--- src/rtl/alu_ctrl_stage.sv ---
// ID/EX boundary stage: registers ALUop/funct, decodes the 3-bit ALU select,
// supports stall/flush, and flags plus counts illegal decodes.
module alu_ctrl_stage #(
   parameter int          CNT_W  = 8,
   parameter logic [2:0]  OP_ADD = 3'b010
) (
   input  logic             clk,
   input  logic             reset,
   input  logic             in_valid,
   input  logic [1:0]       ALUop,
   input  logic [5:0]       funct,
   input  logic             stall,
   input  logic             flush,
   output logic             in_ready,
   output logic             out_valid,
   output logic [2:0]       op,
   output logic             illegal,
   output logic             err_sticky,
   output logic [CNT_W-1:0] illegal_count
);

   localparam logic [2:0] OP_SUB = 3'b110;
   localparam logic [2:0] OP_AND = 3'b000;
   localparam logic [2:0] OP_OR  = 3'b001;
   localparam logic [2:0] OP_SLT = 3'b111;

   localparam logic [5:0] FN_ADD = 6'b100000;
   localparam logic [5:0] FN_SUB = 6'b100010;
   localparam logic [5:0] FN_AND = 6'b100100;
   localparam logic [5:0] FN_OR  = 6'b100101;
   localparam logic [5:0] FN_SLT = 6'b101010;

   localparam logic [CNT_W-1:0] CNT_MAX = '1;
   localparam logic [CNT_W-1:0] CNT_ONE = CNT_W'(1);

   logic [2:0] dec_op;
   logic       dec_illegal;
   logic       load;
   logic       accept_illegal;

   assign in_ready = !stall;

   // funct is only examined in the R-type branch, so X on it elsewhere is harmless
   always_comb begin
      dec_op      = OP_ADD;
      dec_illegal = 1'b0;
      case (ALUop)
         2'b00: dec_op = OP_ADD;
         2'b01: dec_op = OP_SUB;
         2'b10: begin
            case (funct)
               FN_ADD:  dec_op = OP_ADD;
               FN_SUB:  dec_op = OP_SUB;
               FN_AND:  dec_op = OP_AND;
               FN_OR:   dec_op = OP_OR;
               FN_SLT:  dec_op = OP_SLT;
               default: dec_illegal = 1'b1;
            endcase
         end
         default: dec_illegal = 1'b1;
      endcase
   end

   assign load           = !flush && !stall;
   assign accept_illegal = load && in_valid && dec_illegal;

   always_ff @(posedge clk) begin
      if (reset) begin
         out_valid     <= 1'b0;
         op            <= OP_ADD;
         illegal       <= 1'b0;
         err_sticky    <= 1'b0;
         illegal_count <= '0;
      end else if (flush) begin
         out_valid <= 1'b0;
         op        <= OP_ADD;
         illegal   <= 1'b0;
      end else if (load) begin
         out_valid <= in_valid;
         if (in_valid) begin
            op      <= dec_op;
            illegal <= dec_illegal;
         end else begin
            op      <= OP_ADD;
            illegal <= 1'b0;
         end
         if (accept_illegal) begin
            err_sticky <= 1'b1;
            if (illegal_count != CNT_MAX)
               illegal_count <= illegal_count + CNT_ONE;
         end
      end
   end

endmodule
--- config.mk ---
export PLATFORM = ihp-sg13g2
export DESIGN_NAME = alu_ctrl_stage
export DESIGN_NICKNAME = d
export VERILOG_FILES = /design/src/rtl/alu_ctrl_stage.sv
export SDC_FILE = /design/constraint.sdc
export NUM_CORES = 1
export LEC_CHECK = 0
export ABC_AREA = 1
export ABC_CLOCK_PERIOD_IN_PS = 2350
export BUFFER_PORTS_ARGS = -buffer_cell sg13g2_buf_2
export CAP_MARGIN = 20
export CORE_AREA = 20 20 83 86
export DETAILED_ROUTE_END_ITERATION = 8
export DIE_AREA = 0 0 103 106
export REMOVE_ABC_BUFFERS = 1
export SYNTH_ARGS = -nofsm -noshare
export SYNTH_HDL_FRONTEND = slang
export SYNTH_SLANG_ARGS = --single-unit
--- constraint.sdc ---
create_clock -name clk -period 2.35 [get_ports clk]
set_clock_uncertainty 0.1 [all_clocks]
set_input_delay 0.47 -clock clk [delete_from_list [all_inputs] [get_ports clk]]
set_output_delay 0.47 -clock clk [all_outputs]
set_load 0.02 [all_outputs]
======== After elaboration in Yosys (flattened, before gate mapping) ========
Cells that the tools add are included.
storage, ports and cells
  bits of input ports ..................... 13
  flip-flop bits (word level) ............. 14
operators by class
  equality and inequality tests ........... 8
  muxes and demuxes ....................... 6
  reduce and logical (&&, ||, !) cells .... 11
  add/subtract/negate cells ............... 1
  bitwise gates (word level) .............. 1
operators with widths
  operator                                              number
  equality test 6 bit (second input constant)           5
  one-hot mux 3 bit (4 select lines)                    1
  adder 8 x 1 -> 8 bit (second input constant)          1
  inequality test 8 bit (second input constant)         1
  one-hot mux 3 bit (2 select lines)                    1
  OR reduction 5 bit                                    1
  AND reduction 4 bit                                   1
  OR reduction 2 bit                                    2
  logical AND 1 bit                                     3
  2-to-1 mux 3 bit                                      1
  AND reduction 3 bit                                   1
  equality test 2 x 1 -> 1 bit (second input constant)  1
  equality test 2 bit (second input constant)           1
  logical NOT 1 bit                                     2
  logical NOT 2 bit                                     1
  2-to-1 mux 1 bit                                      2
  one-hot mux 1 bit (2 select lines)                    1
  NOT 1 bit                                             1

======== Depth between registers and ports, before layout ========
Gate-level depths: netlist (run 1).
  depth in word-level cells ............... 6
  gate-level depth with buffers ........... 9

======== Least setup slack after synthesis (run 1) ========
No wires, ideal clock.
  kind .................................... in2reg
  start ................................... input stall
  end ..................................... register illegal_count[1]
  required time ........................... 2130 ps
  arrival ................................. 1054 ps
  slack ................................... 1076 ps
  library setup time ...................... 120 ps
  path buffers ............................ 0
  stages on the path ...................... 7
  cells stage by stage .................... nor2_1 -> nand3_1 -> a21oi_2 -> nand2_2 -> nand2_1 -> nand2_1 -> nor2_1
between the ends
  longest elaborated chain between the ends .. 5
ends and longest elaborated chain
  item                                      RTL line  text
  start, declared                           12        input logic stall,
  logical NOT 1 bit (*)                     64        assign load = !flush && !stall;
  logical AND 1 bit (*)                     64
  logical AND 1 bit (2 in series)           65        assign accept_illegal = load && in_valid && dec_illegal;
  AND reduction 4 bit (no source line) (*)  n/a
  end signal, assigned                      90        illegal_count <= illegal_count + CNT_ONE;
  end, declared                             19        output logic [CNT_W-1:0] illegal_count
Every way passes the cells marked *; elsewhere a longest branch is shown, timed or not.
A chain may end at the register's enable or synchronous reset.

======== Worst setup path after layout (run 1) ========
  start ................................... register illegal_count[2]
  end ..................................... register illegal_count[2]
between the ends
  longest elaborated chain between the ends .. 2
  elaborated cells on any way between the ends .. 3
ends and longest elaborated chain
  item
  parallel branches: the longest is 2 deep, another holds adder 8 x 1 -> 8 bit
Parallel ways; which one is timed is not known.

==> metrics.cfg, run 1 <==
[floorplanning]
dieArea_sq_um = 10900
die_h_um = 106
start_util_pct = 37.4
rows = 16
pin_count = 28
coreArea_sq_um = 3770
n_tap_cell = 0
die_w_um = 103

[worst_setup_path]
path_cells = nand3_1, nor3_2, nand4_1, nand2_2, nand2_1, a21oi_1
worstPathRequired_ns = 2.30
r2r_setup_slack_ns = 0.93
critPathKind = reg2reg
endpoint_kind = flop
critical_path.slowest_cell = nand4_1
reg2reg_depth = 6
worstSetupStartpointType = flop
cp_slowest_stage_delay_ns = 0.31
cp_max_fo = 7
cp_data_arrival_time_ns = 1.37

[route]
drt-pass1-iter-count = 4
metal3_length_um = 1410
dr_wl_metal4_um = 21
drc = 0
first_iter_violations = 36
routed_via_density = 5.16
avgRoutedWirePerCell_um = 19.0
wirelength_um = 2780
vias = 753
antenna_left = 0
metal2_length_um = 1350

[yosys]
synthCells = 102
syn_avg_cell_area_sq_um = 13.8
netlist_area_sq_um = 1410
ys_seq_area_share_pct = 48.6
yosys_warnings = 1
synth.ff_latch_count = 14
synth_cell_types = 19

[pwr]
p_int_mw = 0.360
p_comb_share_pct = 7.7
seqPwrFrac_pct = 75.7
p_clk_share_pct = 16.6
power_leakage_nw = 131
fin_total_pwr_mw = 0.428
switching_share_pct = 15.7
p_per_area_nw_per_um2 = 240
switchingPower_mw = 0.0674
peakVddDrop_mv = 1.30

[final_layout]
drive_gt1_share_pct = 22.6
syn_to_final_growth_pct = 26.5
antennaDiodeCount = 0
finalInstanceArea_sq_um = 1790
layout.nets = 161
fin_util_pct = 47.3

[grt]
grtUsageTotal_pct = 3.79
grt_pass1_wl_um = 4550
overflow = 0
grt_max_degree = 9
antenna_found_initial = 0
grt_pass1_vias = 747

[cts]
clk_latency_ns = 0.17
clkSlewWorstSetupHoldPaths_ns = 0.07
ctsResizeCount = 0
cts_tree = done
hold_buffers = 0
cts_setup_buffers = 0
clock-root-buffer = buf_2
cts_buffers = 3
htreeDepth = 1
cts.sinks = 14
cts_buffer_depth = 2

[min_path]
hp-class = reg2reg
min_path_cells = 2

[sta]
drv_fanout = 0
min_period_ns = 1.42
slew_headroom_pct = 87.6
finalSetupViolations = 0
hold_viol = 0
fmax_ghz = 0.707
tightest_slew_ns = 0.311
fin_setup_tns_ns = 0
rsz0062_at_grt = false
slew_violations = 0
period_share_pct = 60.2
worst_slack_ns = 0.935

[run]
cap_violations = 0

[placed_design]
routabilityCongestion = 0.529
dp_slack_ns = 0.807
dpl-instance-area_sq_um = 1760
hpwl_um = 2380
io_buffers = 27

[outcome]
status = completed

## critical path: cells and delay by family, from the launching register on
kind	cells	cell delay (ns)
compound gates	1	0.07
flops	1	0.24
simple gates	5	0.88
## layer usage
layer   vias to the layer above  track usage [%]  share of wire (%)
Metal3                        8             6.42                 51
Metal1                      411                -                  -
Metal2                      334             9.10                 49
Metal5                        -                0                  0
Metal4                        0                0               0.76
## cells by family after synthesis
logic type      Yosys count  synth area share (%)
xor+xnor                  4                  4.11
compound gates           19                  12.6
other cells               1                 0.514
flops                    14                  48.6
buf+inv                  19                  7.46
simple gates             45                  26.7
## power groups by stage
stage	clock network, mW	registers, mW	logic [mW]
2_1_floorplan	0	0.333	0.0136
3_3_place_gp	0	0.331	0.0323
3_5_place_dp	0	0.331	0.0329
4_1_cts	0.0761	0.323	0.0330
5_1_grt	0.0845	0.323	0.0372
6_report	0.0711	0.324	0.0328
## synth_stat cells
| cell type | number | area share [%] |
|---|---|---|
| nand2b_1 | 2 | 1.3 |
| and3_1 | 1 | 0.90 |
| a21oi_2 | 1 | 1.0 |
| tiehi | 1 | 0.51 |
| nor2_1 | 10 | 5.1 |
| buf_1 | 1 | 0.51 |
| nand2_2 | 1 | 0.77 |
| nand4_1 | 2 | 1.5 |
| inv_1 | 18 | 6.9 |
| a21oi_1 | 14 | 9.0 |
| o21ai_1 | 4 | 2.6 |
| nor2b_1 | 1 | 0.64 |
| nand3_1 | 10 | 6.4 |
| nor3_1 | 1 | 0.64 |
| xnor2_1 | 3 | 3.1 |
| nor3_2 | 1 | 1.2 |
| nand2_1 | 16 | 8.2 |
| dfrbpq_1 | 14 | 49 |
| xor2_1 | 1 | 1.0 |
## area by class of cell
class	instances	area, sq um
Sequential cell	14	686
Clock buffer	3	27.2
Multi-Input combinational cell	68	613
Fill cell	233	1990
Timing Repair Buffer	29	259
Inverter	18	98.0
Tie cell	14	102
## flip-flops by register name, indices dropped and copies added (netlist names)
register / flops
err_sticky: 1
illegal: 1
illegal_count: 8
op: 3
out_valid: 1
## layout by cell type, fill, tap and decap left out, drive strengths merged
master   n
buf     32
inv     18
nand2   17
a21oi   15
dfrbpq  14
tiehi   14
nand3   10
nor2    10
o21ai    4
xnor2    3
nand4    2
nand2b   2
nor3     2
xor2     1
and3     1
nor2b    1
## path summary, 6_finish.rpt
kind / from / endpoint
worst max-delay path: illegal_count[2] / illegal_count[2]
worst min-delay path: out_valid / out_valid
worst max register to register: illegal_count[2] / illegal_count[2]
worst min register to register: out_valid / out_valid
## stage by stage
step	hold slack (ns)	instances
finish	0.205	146
global route	0.235	146
CTS	0.214	146
detailed placement	0.191	143
global placement	0.178	143
floorplan	0.224	114
Note: power is estimated with default switching activity, not from simulation.
==> inputs of run 2 (changes only) <==
ABC_CLOCK_PERIOD_IN_PS = 1200   (was 2350)
clock period = 1.2 ns   (was 2.35 ns; I/O delays follow)
==> metrics.cfg, run 2 (synthesis gave the netlist of run 1 again) <==
[sta]
finalSetupViolations = 0  ; unchanged
slew_headroom_pct = 93.7  ; was 87.6%
min_period_ns = 1.08  ; was 1.42 ns
tightest_slew_ns = 0.157  ; was 0.311 ns
period_share_pct = 90.1  ; was 60.2%
hold_viol = 0  ; unchanged
slew_violations = 0  ; unchanged
rsz0062_at_grt = false  ; unchanged
holdWs_ns = 0.159  ; was 0.205 ns
fmax_ghz = 0.925  ; was 0.707 GHz
drv_fanout = 0  ; unchanged

[worst_setup_path]
rr_startpoint = illegal_count[1]  ; was illegal_count[2]
worstPathRequired_ns = 1.17  ; was 2.30 ns
endpoint_kind = flop  ; unchanged
crit_start = illegal_count[1]  ; was illegal_count[2]
critical_path.slowest_cell = dfrbpq_2  ; was nand4_1
cp_max_fo = 4  ; was 7
critPathKind = reg2reg  ; unchanged
worstSetupStartpointType = flop  ; unchanged
path_cells = nand3_1, nor3_2, buf_2, nand2_1, inv_1, nand3_1, nor2_1, nor2_1  ; was nand3_1, nor3_2, nand4_1, nand2_2, nand2_1, a21oi_1
cp_slowest_stage_delay_ns = 0.22  ; was 0.31 ns
cp_data_arrival_time_ns = 1.05  ; was 1.37 ns

[final_layout]
final_common_cell = buf_2  ; unchanged
final_cell_mix = buf_2 (31), inv_1 (18), nand2_1 (16), a21oi_1 (14), tiehi (14)  ; was buf_2 (30), inv_1 (18), nand2_1 (16)
finalInstanceArea_sq_um = 1830  ; was 1790 sq um
largest_reg_flops = 8  ; unchanged
fillers = 248  ; was 233
largest-register = illegal_count  ; unchanged
reg.largest.list = illegal_count: 8 flops, op: 3 flops  ; unchanged
multi_input_comb_area_sq_um = 613  ; unchanged
fin_util_pct = 48.6  ; was 47.3%
regArea_sq_um = 689  ; was 686 sq um
drive_gt1_share_pct = 23.7  ; was 22.6%
antennaDiodeCount = 0  ; unchanged
syn_to_final_growth_pct = 29.9  ; was 26.5%
layout.nets = 167  ; was 161

[pwr]
peakVddDrop_mv = 2.50  ; was 1.30 mV
p_clk_share_pct = 16.6  ; about the same
p_per_area_nw_per_um2 = 458  ; was 240 nW/um^2
p_comb_share_pct = 7.8  ; was 7.7%
seqPwrFrac_pct = 75.6  ; was 75.7%
power_leakage_nw = 123  ; was 131 nW
switching_share_pct = 15.8  ; was 15.7%
fin_total_pwr_mw = 0.839  ; was 0.428 mW
switchingPower_mw = 0.132  ; was 0.0674 mW
p_int_mw = 0.707  ; was 0.360 mW

[floorplanning]
die_w_um = 103  ; unchanged
rows = 16  ; unchanged
n_tap_cell = 0  ; unchanged
pin_count = 28  ; unchanged
start_util_pct = 37.4  ; unchanged
coreArea_sq_um = 3770  ; unchanged
die_h_um = 106  ; unchanged
dieArea_sq_um = 10900  ; unchanged

[min_path]
hp-start = funct[3]  ; was out_valid
hp-class = in2reg  ; was reg2reg

[outcome]
status = completed  ; unchanged

[route]
drc = 0  ; unchanged
antenna_left = 0  ; unchanged
vias = 759  ; was 753
avgRoutedWirePerCell_um = 18.7  ; was 19.0 um
wirelength_um = 2850  ; was 2780 um
routed_via_density = 4.99  ; was 5.16
first_iter_violations = 46  ; was 36
drt-pass1-iter-count = 4  ; unchanged

[cts]
cts_setup_buffers = 0  ; unchanged
ctsResizeCount = 0  ; unchanged
cts_buffers = 3  ; unchanged
clk_latency_ns = 0.17  ; about the same
cts_tree = done  ; unchanged
cts_buffer_depth = 2  ; unchanged
clock-root-buffer = buf_2  ; unchanged
cts.sinks = 14  ; unchanged
clkSlewWorstSetupHoldPaths_ns = 0.08  ; was 0.07 ns
htreeDepth = 1  ; unchanged
hold_buffers = 0  ; unchanged

[grt]
grt_max_degree = 9  ; unchanged
antenna_found_initial = 0  ; unchanged
grtUsageTotal_pct = 3.96  ; was 3.79%
grt_pass1_vias = 815  ; was 747
grt_pass1_wl_um = 4790  ; was 4550 um
overflow = 0  ; unchanged

[placed_design]
routabilityCongestion = 0.528  ; was 0.529
hpwl_um = 2430  ; was 2380 um
dpl-instance-area_sq_um = 1800  ; was 1760 sq um
io_buffers = 27  ; unchanged

[run]
cap_violations = 0  ; unchanged

==> run 2: cell count changes in the layout (fill, tap and decap cells not counted), sizes merged <==
cell  delta
buf      +6
==> run 2: power groups by stage <==
stage               Sequential [mW]  Combinational (mW)  Clock (mW)
floorplan                     0.652              0.0266           0
global placement              0.648              0.0647           0
detailed placement            0.648              0.0652           0
CTS                           0.633              0.0653       0.146
global route                  0.633              0.0751       0.161
finish                        0.635              0.0655       0.139
==> run 2: layout make-up <==
class	instances	area share [%]
flip-flops and latches	14	37.6
multi-input cells	68	33.4
repair buffers	35	16.6
tie cells	14	5.54
inverters	18	5.34
clock buffers	3	1.48
==> run 2: metal layers <==
metal   global-route usage [%]  wire length (um)  up-vias  share of wire [%]
Metal4                       0                43        0                1.5
Metal2                    9.20              1340      326                 47
Metal3                    6.95              1460       10                 51
Metal1                       -                 -      423                  -
Metal5                       0                 0        -                  0
==> run 2: critical path, delay by kind of cell (launching register included) <==
family,cells,cell delay (ns)
buffers and inverters,2,0.16
and+or+nand+nor,6,0.50
DFF,1,0.22
==> run 2: metrics by stage <==
| step | setup TNS, ns | worst slack [ns] | cells |
|---|---|---|---|
| 4_1_cts | 0 | 0.0800 | 152 |
| 2_1_floorplan | -0.227 | -0.0386 | 114 |
| 3_3_place_gp | 0 | 0.0302 | 149 |
| 5_1_grt | 0 | 0.000681 | 152 |
| 6_report | 0 | 0.119 | 152 |
| 3_5_place_dp | 0 | 0.0202 | 149 |
==> run 2: worst paths after layout <==
check	to	slack, ns	cells after the start
max reg2reg	illegal_count[6]	0.12	8
max	illegal_count[6]	0.12	8
min	op[0]	0.16	3
min reg2reg	out_valid	0.20	2
==> inputs of run 3 (changes only) <==
ABC_AREA = default   (was 1)
==> metrics.cfg, run 3 <==
[final_layout]
layout.nets = 145  ; was 167
largest_reg_flops = 8  ; unchanged
final_cell_mix = buf_2 (30), dfrbpq_1 (14), tiehi (14), nor2_1 (12)  ; was buf_2 (31), inv_1 (18), nand2_1 (16), a21oi_1 (14), tiehi (14)
syn_to_final_growth_pct = 30.5  ; was 29.9%
multi_input_comb_area_sq_um = 637  ; was 613 sq um
largest-register = illegal_count  ; unchanged
stdcell_count = 130  ; was 152
reg.largest.list = illegal_count: 8 flops, op: 3 flops  ; unchanged
drive_gt1_share_pct = 27.7  ; was 23.7%
regArea_sq_um = 686  ; was 689 sq um
final_common_cell = buf_2  ; unchanged
antennaDiodeCount = 0  ; unchanged
fillers = 237  ; was 248

[outcome]
status = completed  ; unchanged

[pwr]
p_per_area_nw_per_um2 = 472  ; was 458 nW/um^2
seqPwrFrac_pct = 74.8  ; was 75.6%
peakVddDrop_mv = 1.98  ; was 2.50 mV
power_leakage_nw = 129  ; was 123 nW
switching_share_pct = 16.0  ; was 15.8%
p_clk_share_pct = 17.4  ; was 16.6%
switchingPower_mw = 0.135  ; was 0.132 mW
p_comb_share_pct = 7.8  ; about the same
p_int_mw = 0.704  ; was 0.707 mW

[sta]
slew_violations = 0  ; unchanged
holdWs_ns = 0.103  ; was 0.159 ns
finalSetupViolations = 0  ; unchanged
rsz0062_at_grt = false  ; unchanged
slew_headroom_pct = 91.0  ; was 93.7%
min_period_ns = 1.10  ; was 1.08 ns
drv_fanout = 0  ; unchanged
hold_viol = 0  ; unchanged
fmax_ghz = 0.911  ; was 0.925 GHz
period_share_pct = 91.4  ; was 90.1%
tightest_slew_ns = 0.226  ; was 0.157 ns

[route]
first_iter_violations = 46  ; unchanged
wirelength_um = 2750  ; was 2850 um
routed_via_density = 5.23  ; was 4.99
drt-pass1-iter-count = 4  ; unchanged
antenna_left = 0  ; unchanged
vias = 680  ; was 759
avgRoutedWirePerCell_um = 21.2  ; was 18.7 um
drc = 0  ; unchanged

[worst_setup_path]
reg2reg_depth = 5  ; was 8
cp_data_arrival_time_ns = 1.06  ; was 1.05 ns
critPathKind = reg2reg  ; unchanged
endpoint_kind = flop  ; unchanged
rr_startpoint = illegal_count[2]  ; was illegal_count[1]
r2r_setup_slack_ns = 0.10  ; was 0.12 ns
cp_max_fo = 5  ; was 4
worstPathRequired_ns = 1.17  ; about the same
critical_path.slowest_cell = dfrbpq_1  ; was dfrbpq_2
reg2reg_to = illegal_count[5]  ; was illegal_count[6]
cp_slowest_stage_delay_ns = 0.25  ; was 0.22 ns
crit_start = illegal_count[2]  ; was illegal_count[1]
worstSetupStartpointType = flop  ; unchanged
path_cells = and4_1, nand2_1, nor4_1, xnor2_1, nor2_1  ; was nand3_1, nor3_2, buf_2, nand2_1, inv_1, nand3_1, nor2_1, nor2_1

[floorplanning]
die_h_um = 106  ; unchanged
rows = 16  ; unchanged
coreArea_sq_um = 3770  ; unchanged
die_w_um = 103  ; unchanged
pin_count = 28  ; unchanged
start_util_pct = 36.1  ; was 37.4%
dieArea_sq_um = 10900  ; unchanged
n_tap_cell = 0  ; unchanged

[cts]
cts_buffers = 3  ; unchanged
clkSlewWorstSetupHoldPaths_ns = 0.08  ; about the same
cts.sinks = 14  ; unchanged
clock-root-buffer = buf_2  ; unchanged
cts_buffer_depth = 2  ; unchanged
cts_tree = done  ; unchanged
htreeDepth = 1  ; unchanged
clk_latency_ns = 0.18  ; was 0.17 ns
hold_buffers = 0  ; unchanged

[yosys]
synth.top_cells.by_count = dfrbpq_1 (14), nor2_1 (13)  ; was inv_1 (18), nand2_1 (16), a21oi_1 (14), dfrbpq_1 (14)
ys_seq_area_share_pct = 50.4  ; was 48.6%
synth_cell_types = 24  ; was 19
yosys-top-cells-area = dfrbpq_1 (50%), nor2_1 (6.9%), xnor2_1 (6.4%)  ; was dfrbpq_1 (49%), a21oi_1 (9.0%), nand2_1 (8.2%)
synth.ff_latch_count = 14  ; unchanged
syn_avg_cell_area_sq_um = 16.4  ; was 13.8 sq um
yosysTopAreaCell = dfrbpq_1  ; unchanged
synthCells = 83  ; was 102
synthFlopType = dfrbpq_1  ; unchanged
yosys_warnings = 1  ; unchanged
netlist_area_sq_um = 1360  ; was 1410 sq um
synth_top_area_share_pct = 50.4  ; was 48.6%
yosysMostFrequentCell = dfrbpq_1  ; was inv_1

[grt]
overflow = 0  ; unchanged
antenna_found_initial = 0  ; unchanged
grtUsageTotal_pct = 3.70  ; was 3.96%
grt_pass1_wl_um = 4390  ; was 4790 um
grt_max_degree = 9  ; unchanged
grt_pass1_vias = 729  ; was 815

[placed_design]
hpwl_um = 2340  ; was 2430 um
place_inst = 127  ; was 149
io_buffers = 27  ; unchanged
routabilityCongestion = 0.505  ; was 0.528

[min_path]
hp-class = in2reg  ; unchanged
whs_endpoint = err_sticky  ; was op[0]
hp-start = reset  ; was funct[3]
min_path_cells = 2  ; was 3

[run]
cap_violations = 0  ; unchanged

## run 3: cell types whose count changed in the layout (fill, tap and decap cells not counted), moves of 2 or more
cell      before  now
inv_1         18    5
a21oi_1       14    4
nand2_1       16    6
nand3_1       10    3
nor4_1         0    6
nor3_1         1    6
o21ai_1        4    0
buf_1          7    4
xnor2_1        3    6
dfrbpq_1      12   14
dfrbpq_2       2    0
nand4_1        2    4
nor2_1        10   12
## run 3: layout make-up
type | instances | area share [%]
flip-flops and latches | 14 | 38.6
tie cells | 14 | 5.72
repair buffers | 32 | 16.8
multi-input cells | 62 | 35.9
clock buffers | 3 | 1.53
inverters | 5 | 1.53
## run 3: logic make-up after synthesis
family          synth area share (%)
simple gates                    34.1
xor+xnor                        6.40
compound gates                  4.67
mux                             1.33
buf+inv                         2.53
other cells                    0.533
flops                           50.4
## run 3: how the worst max path moves through the flow
stage / endpoint / slack (ns)
after floorplan: illegal_count[6] / 0.11
after global placement: op[0] / 0.006
after detailed placement: op[0] / -0.02
after CTS: illegal_count[5] / 0.1
after global routing: illegal_count[7] / 0.03
final: illegal_count[5] / 0.10
## run 3: metal layers
metal   global-route usage (%)  routed length [um]  vias up  part of all wire (%)
Metal4                       0                  10        0                  0.36
Metal5                       0                   0        -                     0
Metal3                    5.86                1240        2                    45
Metal1                       -                   -      382                     -
Metal2                    9.47                1500      296                    55
## run 3: per-stage QoR
step                power [mW]  util (%)  setup slack [ns]  TNS [ns]  cell area [sq um]
floorplan                0.672         -             0.111         0               1450
CTS                      0.842      47.0            0.0972         0               1770
finish                   0.839      47.1             0.103         0               1780
global placement         0.706      46.3           0.00559         0               1750
detailed placement       0.707      46.3           -0.0207   -0.0207               1750
global route             0.861      47.1            0.0299         0               1780
## run 3: worst max-delay path: cells and delay by family, from the launching register on
kind / cells / cell delay, ns
simple gates: 4 / 0.51
xor+xnor: 1 / 0.13
flops: 1 / 0.25
## run 3: timing repair
action / in CTS / in global routing
endpoints found under the setup margin: 0 / 5
gates resized for setup: 0 / 1
setup buffers: 0 / 0
## run 3: power by group through the flow
stage | combinational, mW | clock, mW | sequential [mW]
6_report | 0.0652 | 0.146 | 0.628
5_1_grt | 0.0728 | 0.162 | 0.626
4_1_cts | 0.0652 | 0.149 | 0.627
3_5_place_dp | 0.0648 | 0 | 0.643
3_3_place_gp | 0.0639 | 0 | 0.642
2_1_floorplan | 0.0257 | 0 | 0.646
